### src/rtl/r_alu_arbiter_pkg.sv
// rtl/r_alu_arbiter_pkg.sv - R-type func codes, arbiter FSM states and legality check
package r_alu_arbiter_pkg;

  // r_func = {funct7[5], funct7[0], funct3}
  typedef enum logic [4:0] {
    R_ADD  = 5'b00000,
    R_SUB  = 5'b10000,
    R_SLL  = 5'b00001,
    R_SLT  = 5'b00010,
    R_SLTU = 5'b00011,
    R_XOR  = 5'b00100,
    R_SRL  = 5'b00101,
    R_SRA  = 5'b10101,
    R_OR   = 5'b00110,
    R_AND  = 5'b00111
  } r_func_t;

  typedef enum logic [1:0] {
    IDLE,
    EXEC,
    RESP
  } arb_state_t;

  // Only the ten base RV32I R-type ops; anything with funct7[0] set (M-extension) is rejected
  function automatic logic is_legal_r_func(input logic [4:0] f);
    case (f)
      R_ADD, R_SUB, R_SLL, R_SLT, R_SLTU,
      R_XOR, R_SRL, R_SRA, R_OR, R_AND: return 1'b1;
      default:                          return 1'b0;
    endcase
  endfunction

endpackage

### src/rtl/r_alu_arbiter_if.sv
// rtl/r_alu_arbiter_if.sv - requester, shared-unit and response signals of the arbiter
interface r_alu_arbiter_if #(
  parameter int XLEN = 32,
  parameter int NREQ = 2,
  parameter int IDW  = $clog2(NREQ)
);

  logic [NREQ-1:0]           req_valid;
  logic [NREQ-1:0]           req_ready;
  logic [NREQ-1:0][4:0]      req_func;
  logic [NREQ-1:0][XLEN-1:0] req_rv1;
  logic [NREQ-1:0][XLEN-1:0] req_rv2;

  logic [4:0]                alu_func;
  logic [XLEN-1:0]           alu_rv1;
  logic [XLEN-1:0]           alu_rv2;
  logic [XLEN-1:0]           alu_rd;

  logic                      rsp_valid;
  logic                      rsp_ready;
  logic [IDW-1:0]            rsp_id;
  logic [XLEN-1:0]           rsp_data;
  logic                      rsp_err;

  // Requesters, the shared execute unit and the response consumer
  modport master (
    output req_valid, req_func, req_rv1, req_rv2, alu_rd, rsp_ready,
    input  req_ready, alu_func, alu_rv1, alu_rv2, rsp_valid, rsp_id, rsp_data, rsp_err
  );

  // The arbiter itself
  modport slave (
    input  req_valid, req_func, req_rv1, req_rv2, alu_rd, rsp_ready,
    output req_ready, alu_func, alu_rv1, alu_rv2, rsp_valid, rsp_id, rsp_data, rsp_err
  );

endinterface

### src/rtl/r_alu_arbiter_rr_arbiter.sv
// rtl/r_alu_arbiter_rr_arbiter.sv - combinational round-robin grant search
module rr_arbiter #(
  parameter int NREQ = 2,
  parameter int IDW  = $clog2(NREQ)
) (
  input  logic [NREQ-1:0] req_i,
  input  logic [IDW-1:0]  ptr_i,
  output logic [NREQ-1:0] gnt_o,
  output logic [IDW-1:0]  gnt_idx_o,
  output logic            any_gnt_o
);

  // One extra bit so ptr+k cannot overflow before the explicit wrap compare
  localparam logic [IDW:0] NREQ_W = (IDW+1)'(NREQ);

  // First asserted request at or after ptr, upward with wrap modulo NREQ
  always_comb begin
    logic [IDW:0] cand;
    cand      = '0;
    gnt_o     = '0;
    gnt_idx_o = '0;
    any_gnt_o = 1'b0;
    for (int k = 0; k < NREQ; k++) begin
      cand = {1'b0, ptr_i} + (IDW+1)'(k);
      if (cand >= NREQ_W) begin
        cand = cand - NREQ_W;
      end
      if (!any_gnt_o && req_i[cand[IDW-1:0]]) begin
        gnt_o[cand[IDW-1:0]] = 1'b1;
        gnt_idx_o            = cand[IDW-1:0];
        any_gnt_o            = 1'b1;
      end
    end
  end

endmodule

### src/rtl/r_alu_arbiter.sv
// rtl/r_alu_arbiter.sv - round-robin sharing of one R-type execute unit between requesters
module r_alu_arbiter
  import r_alu_arbiter_pkg::*;
#(
  parameter int XLEN = 32,
  parameter int NREQ = 2,
  parameter int IDW  = $clog2(NREQ)
) (
  input logic             clk,
  input logic             reset,
  r_alu_arbiter_if.slave  bus
);

  localparam logic [IDW-1:0] LAST_ID = IDW'(NREQ - 1);

  arb_state_t      state_q;
  logic [IDW-1:0]  rr_ptr_q;
  logic [IDW-1:0]  rr_ptr_d;
  logic [IDW-1:0]  id_q;
  logic [4:0]      func_q;
  logic [XLEN-1:0] rv1_q;
  logic [XLEN-1:0] rv2_q;
  logic            rsp_valid_q;
  logic [IDW-1:0]  rsp_id_q;
  logic [XLEN-1:0] rsp_data_q;
  logic            rsp_err_q;

  logic [NREQ-1:0] gnt;
  logic [IDW-1:0]  gnt_idx;
  logic            any_gnt;
  logic            func_legal;

  rr_arbiter #(
    .NREQ (NREQ),
    .IDW  (IDW)
  ) u_rr_arbiter (
    .req_i     (bus.req_valid),
    .ptr_i     (rr_ptr_q),
    .gnt_o     (gnt),
    .gnt_idx_o (gnt_idx),
    .any_gnt_o (any_gnt)
  );

  assign func_legal = is_legal_r_func(func_q);

  // Explicit compare keeps the wrap correct when NREQ is not a power of two
  assign rr_ptr_d = (id_q == LAST_ID) ? '0 : id_q + IDW'(1);

  // Offer the grant only while idle and out of reset, so at most one ready bit is ever set
  assign bus.req_ready = (state_q == IDLE && reset) ? gnt : '0;

  assign bus.alu_func  = func_q;
  assign bus.alu_rv1   = rv1_q;
  assign bus.alu_rv2   = rv2_q;
  assign bus.rsp_valid = rsp_valid_q;
  assign bus.rsp_id    = rsp_id_q;
  assign bus.rsp_data  = rsp_data_q;
  assign bus.rsp_err   = rsp_err_q;

  // Accept -> one execute cycle on the shared unit -> hold response until consumed
  always_ff @(posedge clk) begin
    if (!reset) begin
      state_q     <= IDLE;
      rr_ptr_q    <= '0;
      id_q        <= '0;
      func_q      <= R_ADD;
      rv1_q       <= '0;
      rv2_q       <= '0;
      rsp_valid_q <= 1'b0;
      rsp_id_q    <= '0;
      rsp_data_q  <= '0;
      rsp_err_q   <= 1'b0;
    end else begin
      case (state_q)
        IDLE: begin
          if (any_gnt) begin
            func_q  <= bus.req_func[gnt_idx];
            rv1_q   <= bus.req_rv1[gnt_idx];
            rv2_q   <= bus.req_rv2[gnt_idx];
            id_q    <= gnt_idx;
            state_q <= EXEC;
          end
        end
        EXEC: begin
          rsp_data_q  <= func_legal ? bus.alu_rd : '0;
          rsp_id_q    <= id_q;
          rsp_err_q   <= !func_legal;
          rsp_valid_q <= 1'b1;
          state_q     <= RESP;
        end
        RESP: begin
          if (bus.rsp_ready) begin
            rsp_valid_q <= 1'b0;
            rr_ptr_q    <= rr_ptr_d;
            state_q     <= IDLE;
          end
        end
        default: begin
          state_q <= IDLE;
        end
      endcase
    end
  end

endmodule

### src/flat_wrapper.sv
// flat-port wrapper written by rule: the top's interface ports become plain ports
module r_alu_arbiter_flat import r_alu_arbiter_pkg::*;
#(
  parameter int XLEN = 32,
  parameter int NREQ = 2,
  parameter int IDW  = $clog2(NREQ)
)
  (clk, reset, bus_req_valid, bus_req_func, bus_req_rv1, bus_req_rv2, bus_alu_rd, bus_rsp_ready, bus_req_ready, bus_alu_func, bus_alu_rv1, bus_alu_rv2, bus_rsp_valid, bus_rsp_id, bus_rsp_data, bus_rsp_err);
  r_alu_arbiter_if #(.XLEN(XLEN), .NREQ(NREQ), .IDW(IDW)) bus_i ();
  input logic clk;
  input logic reset;
  input wire logic [$bits(bus_i.req_valid)-1:0] bus_req_valid;
  input wire logic [$bits(bus_i.req_func)-1:0] bus_req_func;
  input wire logic [$bits(bus_i.req_rv1)-1:0] bus_req_rv1;
  input wire logic [$bits(bus_i.req_rv2)-1:0] bus_req_rv2;
  input wire logic [$bits(bus_i.alu_rd)-1:0] bus_alu_rd;
  input wire logic [$bits(bus_i.rsp_ready)-1:0] bus_rsp_ready;
  output wire logic [$bits(bus_i.req_ready)-1:0] bus_req_ready;
  output wire logic [$bits(bus_i.alu_func)-1:0] bus_alu_func;
  output wire logic [$bits(bus_i.alu_rv1)-1:0] bus_alu_rv1;
  output wire logic [$bits(bus_i.alu_rv2)-1:0] bus_alu_rv2;
  output wire logic [$bits(bus_i.rsp_valid)-1:0] bus_rsp_valid;
  output wire logic [$bits(bus_i.rsp_id)-1:0] bus_rsp_id;
  output wire logic [$bits(bus_i.rsp_data)-1:0] bus_rsp_data;
  output wire logic [$bits(bus_i.rsp_err)-1:0] bus_rsp_err;
  assign bus_i.req_valid = bus_req_valid;
  assign bus_i.req_func = bus_req_func;
  assign bus_i.req_rv1 = bus_req_rv1;
  assign bus_i.req_rv2 = bus_req_rv2;
  assign bus_i.alu_rd = bus_alu_rd;
  assign bus_i.rsp_ready = bus_rsp_ready;
  assign bus_req_ready = bus_i.req_ready;
  assign bus_alu_func = bus_i.alu_func;
  assign bus_alu_rv1 = bus_i.alu_rv1;
  assign bus_alu_rv2 = bus_i.alu_rv2;
  assign bus_rsp_valid = bus_i.rsp_valid;
  assign bus_rsp_id = bus_i.rsp_id;
  assign bus_rsp_data = bus_i.rsp_data;
  assign bus_rsp_err = bus_i.rsp_err;
  r_alu_arbiter #(.XLEN(XLEN), .NREQ(NREQ), .IDW(IDW)) u_core (.clk(clk), .reset(reset), .bus(bus_i));
endmodule
### config.mk
export PLATFORM = asap7
export DESIGN_NAME = r_alu_arbiter_flat
export DESIGN_NICKNAME = d
export VERILOG_FILES = /design/src/rtl/r_alu_arbiter_pkg.sv /design/src/rtl/r_alu_arbiter_if.sv /design/src/rtl/r_alu_arbiter_rr_arbiter.sv /design/src/rtl/r_alu_arbiter.sv /design/src/flat_wrapper.sv
export SDC_FILE = /design/constraint.sdc
export NUM_CORES = 1
export LEC_CHECK = 0
export BUFFER_PORTS_ARGS = -buffer_cell BUFx2_ASAP7_75t_R
export CAP_MARGIN = 20
export CORE_ASPECT_RATIO = 0.7
export CORE_MARGIN = 1
export CORE_UTILIZATION = 35
export CORNER = BC
export DETAILED_ROUTE_END_ITERATION = 7
export HOLD_SLACK_MARGIN = 12.0
export SLEW_MARGIN = 40
export SYNTH_ARGS = -nofsm -noshare
export SYNTH_HDL_FRONTEND = slang
export SYNTH_SLANG_ARGS = --single-unit
export TNS_END_PERCENT = 100
### constraint.sdc
# times in ps, capacitances in fF
create_clock -name clk -period 200 [get_ports clk]
set_input_delay 30 -clock clk [delete_from_list [all_inputs] [get_ports clk]]
set_output_delay 30 -clock clk [all_outputs]
set_load 1 [all_outputs]
### asap7_excerpts/config.mk
# From asap7/config.mk (excerpt)
# A value set with ?= is a default, which the design's own settings replace.
export DONT_USE_CELLS          = *x1p*_ASAP7* *xp*_ASAP7*
export DONT_USE_CELLS          += SDF* ICG*
export PLACE_DENSITY ?= 0.60
export MIN_ROUTING_LAYER       ?= M2
export MIN_CLK_ROUTING_LAYER   ?= M4
export MAX_ROUTING_LAYER       ?= M7
### asap7_excerpts/tech.lef
# From asap7/lef/asap7_tech_1x_201209.lef (excerpt)
LAYER M1
  TYPE ROUTING ;
  DIRECTION VERTICAL ;
  PITCH 0.036 ;
  WIDTH 0.018 ;
END M1
LAYER M2
  TYPE ROUTING ;
  DIRECTION HORIZONTAL ;
  WIDTH 0.018 ;
  PITCH 0.045 0.036 ;
END M2
LAYER M3
  TYPE ROUTING ;
  DIRECTION VERTICAL ;
  PITCH 0.036 ;
  WIDTH 0.018 ;
END M3
LAYER M4
  TYPE ROUTING ;
  DIRECTION HORIZONTAL ;
  PITCH 0.048 ;
  WIDTH 0.024 ;
END M4
LAYER M5
  TYPE ROUTING ;
  DIRECTION VERTICAL ;
  PITCH 0.048 ;
  WIDTH 0.024 ;
END M5
LAYER M6
  TYPE ROUTING ;
  DIRECTION HORIZONTAL ;
  PITCH 0.064 ;
  WIDTH 0.032 ;
END M6
LAYER M7
  TYPE ROUTING ;
  DIRECTION VERTICAL ;
  PITCH 0.064 ;
  WIDTH 0.032 ;
  TYPE ROUTING ;
  DIRECTION VERTICAL ;
END M7
# From asap7/lef/asap7sc7p5t_28_R_1x_220121a.lef (excerpt)
SITE asap7sc7p5t
  CLASS CORE ;
  SIZE 0.054 BY 0.270 ;
END asap7sc7p5t
### asap7_excerpts/setRC.tcl
# From asap7/setRC.tcl (excerpt)
# kohm/um and fF/um, for estimates until the routed wires are extracted.
set_layer_rc -layer M2 -resistance 4.62311E-02 -capacitance 1.84542E-01
set_layer_rc -layer M3 -resistance 3.63251E-02 -capacitance 1.53955E-01
set_layer_rc -layer M4 -resistance 2.03083E-02 -capacitance 1.89434E-01
set_layer_rc -layer M5 -resistance 1.93005E-02 -capacitance 1.71593E-01
set_layer_rc -layer M6 -resistance 1.18619E-02 -capacitance 1.76146E-01
set_layer_rc -layer M7 -resistance 1.25311E-02 -capacitance 1.47030E-01
set_wire_rc -signal -resistance 3.23151E-02 -capacitance 1.73323E-01
set_wire_rc -clock -resistance 5.13971E-02 -capacitance 1.44549E-01
### asap7_excerpts/cells.lib
/* Excerpt of the cell library that the flow read, with its values unchanged. Cells: for some kinds
   of gate, the type with the most instances after synthesis of the first run. Some cells of the
   worst setup path after layout of the first run are included. Delay tables are given for some arcs
   of that path, cut to the rows and columns near its slews and loads. Of an arc's conditions, only
   those that set its delay on the path are kept. Units and nominal conditions, the same in each
   file, are given once. Everything else is left out. */
/* asap7/lib/NLDM/asap7sc7p5t_AO_RVT_FF_nldm_211120.lib.gz */
library (asap7sc7p5t_AO_RVT_FF_nldm_211120) {
  delay_model : table_lookup;
  capacitive_load_unit (1,ff);
  leakage_power_unit : "1pW";
  time_unit : "1ps";
  voltage_unit : "1V";
  nom_temperature : 0;
  nom_voltage : 0.77;
  operating_conditions (PVT_0P77V_0C) {
    process : 1;
    temperature : 0;
    voltage : 0.77;
  }
  lu_table_template (delay_template_7x7_x1) {
    variable_1 : input_net_transition;
    variable_2 : total_output_net_capacitance;
  }
  cell (AO21x1_ASAP7_75t_R) {
    area : 0.08748;
    leakage_power () {
      value : 82.0151;
    }
    pin (Y) {
      direction : output;
      function : "(A1 * A2) + (B)";
      timing () {
        related_pin : "B";
        timing_sense : positive_unate;
        timing_type : combinational;
        when : "(!A1 * A2)";
        cell_rise (delay_template_7x7_x1) {
          index_1 ("5, 10");
          index_2 ("0.72, 1.44, 2.88");
          values ( \
            "10.343, 12.4777, 16.3956", \
            "11.8318, 13.9384, 17.8686" \
          );
        }
      }
    }
    pin (A1) {
      direction : input;
      capacitance : 0.620008;
    }
    pin (A2) {
      direction : input;
      capacitance : 0.634173;
    }
    pin (B) {
      direction : input;
      capacitance : 0.634463;
    }
  }
}
/* asap7/lib/NLDM/asap7sc7p5t_INVBUF_RVT_FF_nldm_220122.lib.gz */
library (asap7sc7p5t_INVBUF_RVT_FF_nldm_211120) {
  lu_table_template (delay_template_7x7_x1) {
    variable_1 : input_net_transition;
    variable_2 : total_output_net_capacitance;
  }
  cell (BUFx4_ASAP7_75t_R) {
    area : 0.10206;
    pin (Y) {
      direction : output;
      function : "A";
      timing () {
        related_pin : "A";
        timing_sense : positive_unate;
        timing_type : combinational;
        cell_rise (delay_template_7x7_x1) {
          index_1 ("10, 20, 40");
          index_2 ("5.76, 11.52, 23.04");
          values ( \
            "22.2241, 26.7628, 34.855", \
            "25.2545, 29.7397, 37.8495", \
            "30.476, 35.002, 43.107" \
          );
        }
      }
    }
    pin (A) {
      direction : input;
      capacitance : 0.581966;
    }
  }
  cell (INVx1_ASAP7_75t_R) {
    area : 0.04374;
    leakage_power () {
      value : 32.6162;
    }
    pin (Y) {
      direction : output;
      function : "!A";
    }
    pin (A) {
      direction : input;
      capacitance : 0.683716;
    }
  }
}
/* asap7/lib/NLDM/asap7sc7p5t_OA_RVT_FF_nldm_211120.lib.gz */
library (asap7sc7p5t_OA_RVT_FF_nldm_211120) {
  lu_table_template (delay_template_7x7_x1) {
    variable_1 : input_net_transition;
    variable_2 : total_output_net_capacitance;
  }
  cell (OA21x2_ASAP7_75t_R) {
    area : 0.10206;
    leakage_power () {
      value : 118.393;
    }
    pin (Y) {
      direction : output;
      function : "(A1 * B) + (A2 * B)";
      timing () {
        related_pin : "A2";
        timing_sense : positive_unate;
        timing_type : combinational;
        cell_rise (delay_template_7x7_x1) {
          index_1 ("5, 10, 20");
          index_2 ("1.44, 2.88, 5.76");
          values ( \
            "15.2143, 17.7537, 22.1247", \
            "16.5926, 19.1316, 23.4977", \
            "19.3188, 21.8512, 26.2193" \
          );
        }
      }
    }
    pin (A1) {
      direction : input;
      capacitance : 0.618357;
    }
    pin (A2) {
      direction : input;
      capacitance : 0.64849;
    }
    pin (B) {
      direction : input;
      capacitance : 0.636321;
    }
  }
}
/* asap7/lib/NLDM/asap7sc7p5t_SIMPLE_RVT_FF_nldm_211120.lib.gz */
library (asap7sc7p5t_SIMPLE_RVT_FF_nldm_250407) {
  lu_table_template (delay_template_7x7) {
    variable_1 : input_net_transition;
    variable_2 : total_output_net_capacitance;
  }
  cell (AND3x1_ASAP7_75t_R) {
    area : 0.08748;
    cell_leakage_power : 64.4823;
    leakage_power () {
      value : 64.4823;
    }
    pin (Y) {
      direction : output;
      function : "(A * B * C)";
    }
    pin (A) {
      direction : input;
      capacitance : 0.653322;
    }
    pin (B) {
      direction : input;
      capacitance : 0.612447;
    }
    pin (C) {
      direction : input;
      capacitance : 0.645417;
    }
  }
  cell (NAND2x2_ASAP7_75t_R) {
    area : 0.1458;
    pin (Y) {
      direction : output;
      function : "(!A) + (!B)";
      timing () {
        related_pin : "A";
        timing_sense : negative_unate;
        timing_type : combinational;
        cell_rise (delay_template_7x7) {
          index_1 ("10, 20, 40, 80");
          index_2 ("2.88, 5.76");
          values ( \
            "11.3785, 15.3199", \
            "14.6549, 18.7669", \
            "19.5022, 24.8643", \
            "26.5498, 33.5988" \
          );
        }
      }
    }
    pin (A) {
      direction : input;
      capacitance : 2.09909;
    }
    pin (B) {
      direction : input;
      capacitance : 2.22176;
    }
  }
}
/* asap7/lib/NLDM/asap7sc7p5t_SEQ_RVT_FF_nldm_220123.lib */
library (asap7sc7p5t_SEQ_RVT_FF_nldm_220123) {
  cell (DFFHQNx1_ASAP7_75t_R) {
    area : 0.2916;
    leakage_power () {
      value : 150.698;
    }
    pin (QN) {
      direction : output;
      function : "IQN";
    }
    pin (CLK) {
      direction : input;
      capacitance : 0.52201;
    }
    pin (D) {
      direction : input;
      capacitance : 0.62135;
    }
    ff (IQN,IQNN) {
      clocked_on : "CLK";
      next_state : "!D";
    }
  }
}
* Cells and area after synthesis of the first run, for the excerpt's cell types
** Cells by type
- AO21x1 :: count 134, area of all instances 11.722 um^2
- INVx1 :: count 112, area of all instances 4.899 um^2
- DFFHQNx1 :: count 109, area of all instances 31.784 um^2
- AND3x1 :: count 103, area of all instances 9.010 um^2
- OA21x2 :: count 99, area of all instances 10.104 um^2
- NAND2x2 :: count 2, area of all instances 0.292 um^2
- types not in the excerpt (16) :: count 125, area of all instances 11.693 um^2
- all cells :: count 684, area of all instances 79.505 um^2

* Cell delays on the worst setup path of the routed design of the first run
With extracted wires. A load is pins plus wire; the timer also models wire resistance, so a delay can differ from the table's value at that load.
** Launch
- Path kind :: reg-to-reg
- Clock arrival at the launching flip-flop :: 50.1 ps
** Arc by arc
- DFFHQNx2 :: pins CLK->QN, edge in and out rise->fall, wire delay to the input 0.0 ps, slew at the input 23.2 ps, fanout 2, load 2.88 fF, cell delay 48.8 ps, arrival at the output 98.9 ps
- NAND2x2 :: pins A->Y, edge in and out fall->rise, wire delay to the input 0.2 ps, slew at the input 20.9 ps, fanout 2, load 4.11 fF, cell delay 16.5 ps, arrival at the output 115.7 ps
- BUFx6f :: pins A->Y, edge in and out rise->rise, wire delay to the input 0.4 ps, slew at the input 19.9 ps, fanout 2, load 1.48 fF, cell delay 14.4 ps, arrival at the output 130.5 ps
- BUFx3 :: pins A->Y, edge in and out rise->rise, wire delay to the input 0.1 ps, slew at the input 5.3 ps, fanout 3, load 6.03 fF, cell delay 16.3 ps, arrival at the output 146.9 ps
- BUFx4 :: pins A->Y, edge in and out rise->rise, wire delay to the input 0.4 ps, slew at the input 15.6 ps, fanout 19, load 16.86 fF, cell delay 29.8 ps, arrival at the output 177.1 ps
- AND3x1 :: pins C->Y, edge in and out rise->rise, wire delay to the input 3.4 ps, slew at the input 34.8 ps, fanout 1, load 0.72 fF, cell delay 20.3 ps, arrival at the output 200.7 ps
- AO21x1 :: pins B->Y, edge in and out rise->rise, wire delay to the input 0.1 ps, slew at the input 9.9 ps, fanout 1, load 0.66 fF, cell delay 11.6 ps, arrival at the output 212.4 ps
- BUFx2 :: pins A->Y, edge in and out rise->rise, wire delay to the input 0.1 ps, slew at the input 7.7 ps, fanout 1, load 0.77 fF, cell delay 12.6 ps, arrival at the output 225.0 ps
- OA21x2 :: pins A2->Y, edge in and out rise->rise, wire delay to the input 0.1 ps, slew at the input 5.6 ps, fanout 1, load 0.71 fF, cell delay 14.1 ps, arrival at the output 239.2 ps
** At the end point
- Arrival time :: 239.2 ps
- Required time :: 244.2 ps
- Slack :: 5.0 ps

==> results of run 1 <==
[placed cells by master, fill, tap and decap left out, types with 2 or more instances in the layout]
| cell type | n |
|---|---|
| NOR2x1 | 34 |
| BUFx6f | 11 |
| BUFx12f | 2 |
| OA211x2 | 9 |
| BUFx4 | 11 |
| OA21x2 | 99 |
| AND2x2 | 3 |
| AO21x1 | 134 |
| BUFx2 | 465 |
| DFFHQNx1 | 108 |
| BUFx3 | 14 |
| BUFx24 | 3 |
| NAND2x2 | 2 |
| AOI211x1 | 2 |
| AND3x1 | 103 |
| INVx6 | 2 |
| XNOR2x2 | 2 |
| NAND2x1 | 7 |
| OR3x1 | 3 |
| INVx1 | 112 |
[through the flow]
step	power, mW	area [sq um]
6_report	2.43	118
5_1_grt	2.50	118
4_1_cts	2.42	116
3_5_place_dp	1.76	100
3_3_place_gp	1.76	100
2_1_floorplan	1.53	79.5
[repair_timing]
item	in CTS	in global routing
pin swaps	1	3
setup buffers	3	6
setup endpoints to repair	1	18
resized for setup	3	4
hold buffers	171	15
cloned	1	1
endpoints found under the hold margin	103	15
[flip-flops by register name (all words and copies together), names as in the netlist]
signal,cells
u_core.bus.alu_rv2,32
u_core.func_legal,1
u_core.rr_ptr_q,1
u_core.state_q,2
u_core.id_q,1
u_core.bus.rsp_err,1
u_core.bus.rsp_data,32
u_core.bus.alu_rv1,32
u_core.bus.rsp_valid,1
u_core.bus.rsp_id,1
u_core.bus.alu_func,5
[layer usage]
layer	GRT usage, %	part of all wire, %	vias up
M3	16.3	40	567
M7	0	0	-
M6	0	0	0
M2	22.0	39	3925
M5	3.59	6.3	0
M1	-	-	3147
M4	5.97	14	151
[worst paths after layout]
kind / from / to / slack [ps] / cells past startpoint
max: u_core.rr_ptr_q$_SDFFE_PN0P_ / u_core.bus.alu_rv2[5]$_SDFFE_PN0P_ / 5 / 8
min: bus_req_rv1[41] / u_core.bus.alu_rv1[9]$_SDFFE_PN0P_ / 14 / 4
max reg2reg: u_core.rr_ptr_q$_SDFFE_PN0P_ / u_core.bus.alu_rv2[5]$_SDFFE_PN0P_ / 5 / 8
min reg2reg: u_core.bus.alu_func[3]$_SDFFE_PN0P_ / u_core.bus.alu_func[3]$_SDFFE_PN0P_ / 46 / 1
[report_power, final]
part           switching, mW  internal [mW]
Clock                  0.305          0.290
Sequential            0.0409          0.969
Combinational          0.350          0.472
Total                  0.696           1.73
[tightest hold or removal path, stage by stage]
cell,delay [ps]
BUFx2,11
AND3x1,11
AO21x1,12
OA21x2,16
[logic make-up (layout without fill, tap and decap cells)]
kind of cell	after synthesis	count (layout)
compound gates	247	247
buf+inv	171	622
simple gates	154	154
flops	109	109
xor+xnor	3	3
[cell usage after synthesis, types with 3 or more instances]
library cell    n
OA211x2         9
AND2x2          3
OA21x2         99
BUFx4f          4
BUFx2          46
NAND2x1         7
DFFHQNx1      109
OR3x1           4
AO21x1        134
NOR2x1         34
BUFx6f          7
INVx1         112
AND3x1        103
[final cells by class]
class                           count  area, sq um
Multi-Input combinational cell    404         37.8
Clock buffer                       12         2.03
Tap cell                           92         2.68
Sequential cell                   109         31.8
Clock inverter                      3        0.554
Inverter                          112         4.90
Fill cell                        1157          106
Timing Repair Buffer              495         37.9
==> flow_metrics.tcl, run 1 <==
set metrics [dict create \
    crit_slowest_cell "DFFHQNx2" \
    m2_length_um 942 \
    ys_top_cells_by_area "DFFHQNx1 40%, AO21x1 15%, OA21x2 13%" \
    wl_m4_um 340 \
    finalCriticalPeriod_ps 195 \
    grt_max_degree 108 \
    clockBufferDepth 2 \
    synth_compound_area_share_pct 29.8 \
    postRouteAntennaNets 0 \
    worstPathRequired_ps 244 \
    cts_buffers 9 \
    tns_ps 0 \
    final.setup.worst_slack_ps 4.96 \
    critPathTopFamily "buffers and inverters" \
    numClockSinks 109 \
    period_share_pct 97.5 \
    antenna_cells 0 \
    drv_slew 0 \
    htree_num_levels 3 \
    routabilityCongestion 0.543 \
    cp_cell_sequence "NAND2x2, BUFx6f, BUFx3, BUFx4, AND3x1, AO21x1, BUFx2, OA21x2" \
    clkTransAtPathRegs_ps 25 \
    synth_fa_ha_area_share_pct 0 \
    std_cell_rows 46 \
    tightest_slew_ps 205 \
    power.density_mw_per_mm2 20600 \
    vias 7790 \
    drt_first_pass_iters 4 \
    overflow 0 \
    status "completed" \
    critPathBufInv 4 \
    dpl.cell_count 1015 \
    drtIter0Drc 166 \
    syn_to_final_growth_pct 48.0 \
    place_ws_ps 27.3 \
    syn_area_sq_um 79.5 \
    start_util_pct 35.6 \
    yosys.cell_types.count 22 \
    drcViolationCount 0 \
    synth_top_flop_cell "DFFHQNx1" \
    vias_per_cell 6.35 \
    fmax_ghz 5.13 \
    finalWirelength_um 2400 \
    whs_ps 14.2 \
    rsz0062_at_grt "yes" \
    ys_warn_count 1 \
    avgSynthCellArea_sq_um 0.116 \
    drive_gt1_share_pct 55.4 \
    dp.final_hpwl_um 1600 \
    ys_ff_latch 109 \
    core-area_sq_um 223 \
    yosysTopAreaCell "DFFHQNx1" \
    async_flop_share_pct 0 \
    max_cap_viol_count 0 \
    critPathArrivalTime_ps 239 \
    peakVddDrop_mv 6.59 \
    critPathMaxStageDelay_ps 49 \
    synth.net_count 859 \
    synth_top_cell_area_share_pct 40.0 \
    die_x_um 20.0 \
    slew_headroom_pct 36.0 \
    hold_class "in2reg" \
    synth_comb_area_leader "compound AO/OA/AOI/OAI gates" \
    final_core_util_pct 52.7 \
    fin_nets 1306 \
    seq_area_frac_synth_pct 40.0 \
    start_kind "flop" \
    m3_length_um 966 \
    grt_pass1_vias 7322 \
    synthSimpleGateAreaFrac_pct 17.1 \
    stdcell_count 1227 \
    die_h_um 14.6 \
    grt_usage_pct 9.68 \
    finalHoldViolations 0 \
    die_area_sq_um 292 \
    worst_setup_path_end_kind "flop" \
    cts_tree "done" \
    crit_fanout 19 \
    p_leak_nw 71.8 \
    root_buffer "BUFx4" \
    grt_pass1_wl_um 3660 \
    fin_skew_ps 3.13 \
    setup_viol 0 \
    synthCells 684 \
    setup.worst_path.class "reg2reg" \
    synth_xor_area_share_pct 0.605 \
    io_pins 281 \
    insertion_delay_ps 51 \
    port-buffer-count 280 \
    wl_per_cell_um 1.96 \
]
Power figures use the tool's default switching activity.
==> inputs of run 2 (changes only) <==
--- a/config.mk
+++ b/config.mk
@@ -5,6 +5,7 @@
 export SDC_FILE = /design/constraint.sdc
 export NUM_CORES = 1
 export LEC_CHECK = 0
+export ABC_AREA = 1
 export BUFFER_PORTS_ARGS = -buffer_cell BUFx2_ASAP7_75t_R
 export CAP_MARGIN = 20
 export CORE_ASPECT_RATIO = 0.7
==> constraint.sdc (replaced) <==
# times in ps, capacitances in fF
create_clock -name clk -period 180 [get_ports clk]
set_input_delay 27 -clock clk [delete_from_list [all_inputs] [get_ports clk]]
set_output_delay 27 -clock clk [all_outputs]
set_load 1 [all_outputs]
==> run 2 against run 1 <==
  * The flow now finishes with violations (negative setup slack)
  * Die area decreased by 3.1%
  * Synthesized area shrank 3.5%
  * Non-clock buffer count rose by 65
  * Total power up 21%
  * Critical endpoint is now bus_req_ready[1]
  * Largest power group unchanged
  * Highest routed layer unchanged
==> flow_metrics.tcl, run 2 <==
set metrics [dict create \
    critPathArrivalTime_ps 168 \
    place_ws_ps 7.33 \
    die_x_um 19.7 \
    worstPathRequired_ps 153 \
    dp.final_hpwl_um 1610 \
    internal_power_mw 2.13 \
    fin_skew_ps 4.14 \
    worst_setup_path_end_kind "output pin" \
    p_switching_uw 803 \
    m2_length_um 947 \
    setup.worst_path.class "reg2out" \
    fmax_ghz 5.13 \
    overflow 0 \
    yosysTopAreaCell "DFFHQNx1" \
    yosys.cell_types.count 22 \
    finalHoldViolations 0 \
    die_h_um 14.4 \
    final_common_cell "BUFx2" \
    drive_gt1_share_pct 58.7 \
    synth_commonest_cells "228 x AO21x1, 121 x INVx1, 109 x DFFHQNx1" \
    ys_top_cells_by_area "DFFHQNx1 41%, AO21x1 26%, AND2x2 7.9%" \
    ys_warn_count 1 \
    synth.net_count 833 \
    synthCells 658 \
    root_buffer "BUFx4" \
    p_leak_nw 75.4 \
    syn_area_sq_um 76.7 \
    grt_usage_pct 9.87 \
    wl_m4_um 304 \
    dpl.cell_count 1005 \
    wl_per_cell_um 1.92 \
    numClockSinks 109 \
    avgSynthCellArea_sq_um 0.117 \
    drtIter0Drc 207 \
    grt_max_degree 67 \
    async_flop_share_pct 0 \
    std_cell_rows 45 \
    seq_area_frac_synth_pct 41.4 \
    failed_checks "negative setup slack" \
    stdcell_count 1274 \
    r2r_start "u_core.state_q[1]$_SDFFE_PN0P_" \
    rsz0062_at_grt "yes" \
    synth_top_cell_area_share_pct 41.4 \
    whs_ps 14.9 \
    critPathTopFamily "flip-flops" \
    port-buffer-count 280 \
    finalCriticalPeriod_ps 195 \
    clkPwrFrac_pct 24.3 \
    fin_nets 1355 \
    mostFrequentLayoutCells "510 x BUFx2, 228 x AO21x1, 120 x INVx1" \
    critPathMaxStageDelay_ps 48 \
    fill_cells 1089 \
    postRouteAntennaNets 0 \
    seqCellArea_sq_um 31.8 \
    antenna_cells 0 \
    routabilityCongestion 0.566 \
    crit_slowest_cell "DFFHQNx1" \
    start_util_pct 35.8 \
    cp_cell_sequence "NAND2x2, NAND2x2, INVx3, BUFx6f, AND2x4, BUFx6f" \
    multi_input_area_sq_um 35.0 \
    tightest_slew_ps 114 \
    final.setup.worst_slack_ps -15.1 \
    seq_power_share_pct 38.6 \
    critPathBufInv 3 \
    grt_pass1_wl_um 3610 \
    finalWirelength_um 2450 \
    cts_buffers 9 \
    drv_slew 0 \
    status "complete, but fails checks" \
    tns_ps -404 \
    die_area_sq_um 283 \
    drcViolationCount 0 \
    drt_first_pass_iters 4 \
    combPwrFrac_pct 37.1 \
    m3_length_um 1040 \
    syn_to_final_growth_pct 59.3 \
    crit_start "u_core.rr_ptr_q$_SDFFE_PN0P_" \
    hold_start "bus_req_rv1[42]" \
    core-area_sq_um 215 \
    vias 7851 \
    synth_top_flop_cell "DFFHQNx1" \
    insertion_delay_ps 51 \
    period_share_pct 108 \
    cts_tree "done" \
    htree_num_levels 3 \
    io_pins 281 \
    max_cap_viol_count 0 \
    vias_per_cell 6.16 \
    start_kind "flop" \
    power.density_mw_per_mm2 24000 \
    crit_fanout 2 \
    clockBufferDepth 2 \
    hold_class "in2reg" \
    slew_headroom_pct 64.3 \
    setup_viol 67 \
    grt_pass1_vias 7267 \
    clkTransAtPathRegs_ps 24 \
    peakVddDrop_mv 7.40 \
    swShare_pct 27.4 \
    ys_ff_latch 109 \
    yosysMostFrequentCell "AO21x1" \
]
run 2: timing repair:
| item | in CTS | in global routing |
|---|---|---|
| hold buffers | 206 | 25 |
| cloned | 0 | 9 |
| gates resized for setup | 7 | 38 |
| endpoints found under the setup margin | 2 | 68 |
| setup buffers | 5 | 9 |
| endpoints found under the hold margin | 103 | 18 |
| pin swaps | 3 | 58 |
run 2: worst reg2reg max path: cells and delay by family (launching register included):
family,cells,stage delay [ps]
and+or+nand+nor,3,48
DFF,1,44
buffers and inverters,4,65
AOI/OAI and AO/OA,2,29
run 2: path summary, 6_finish.rpt:
path	endpoint	slack, ps	depth (start not counted)
min	u_core.bus.alu_rv1[10]$_SDFFE_PN0P_	15	4
max reg2reg	u_core.bus.alu_rv1[24]$_SDFFE_PN0P_	-14	9
max	bus_req_ready[1]	-15	6
min reg2reg	u_core.bus.rsp_id$_SDFFE_PN0P_	48	2
run 2: power groups by stage:
| stage | Combinational [mW] | Sequential, mW | Clock [mW] |
|---|---|---|---|
| after CTS | 1.01 | 1.13 | 0.724 |
| final | 1.09 | 1.13 | 0.713 |
| after global routing | 1.14 | 1.14 | 0.746 |
| after global placement | 0.897 | 1.17 | 0 |
| after detailed placement | 0.896 | 1.17 | 0 |
| after floorplan | 0.628 | 1.16 | 0 |
run 2: final cells by class:
cell class,count,area share [%]
clock buffer,14,2.08
clock inverter,1,0.262
inverter,123,4.51
multi-input combinational,377,28.6
sequential,109,26.0
tap,90,2.15
timing repair buffer,560,36.4
run 2: metrics by stage:
step | utilization [%] | cell area (sq um) | power, mW
after floorplan | - | 76.8 | 1.79
after global placement | 45.9 | 98.4 | 2.06
after detailed placement | 45.9 | 98.4 | 2.06
after CTS | 54.5 | 117 | 2.86
after global routing | 57.0 | 122 | 3.02
final | 57.0 | 122 | 2.93
run 2: cell families (layout without fill, tap and decap cells):
| group | Yosys count | after routing | synth area share, % |
|---|---|---|---|
| buf+inv | 173 | 698 | 13.2 |
| flops | 109 | 109 | 41.4 |
| compound gates | 283 | 283 | 34.2 |
| simple gates | 93 | 94 | 11.1 |
run 2: layer usage:
layer	GRT usage [%]	vias up	part of all wire, %
M7	0	-	0
M6	0	0	0
M5	3.67	0	6.3
M4	4.36	185	12
M3	18.2	613	42
M2	22.2	3881	39
M1	-	3172	-
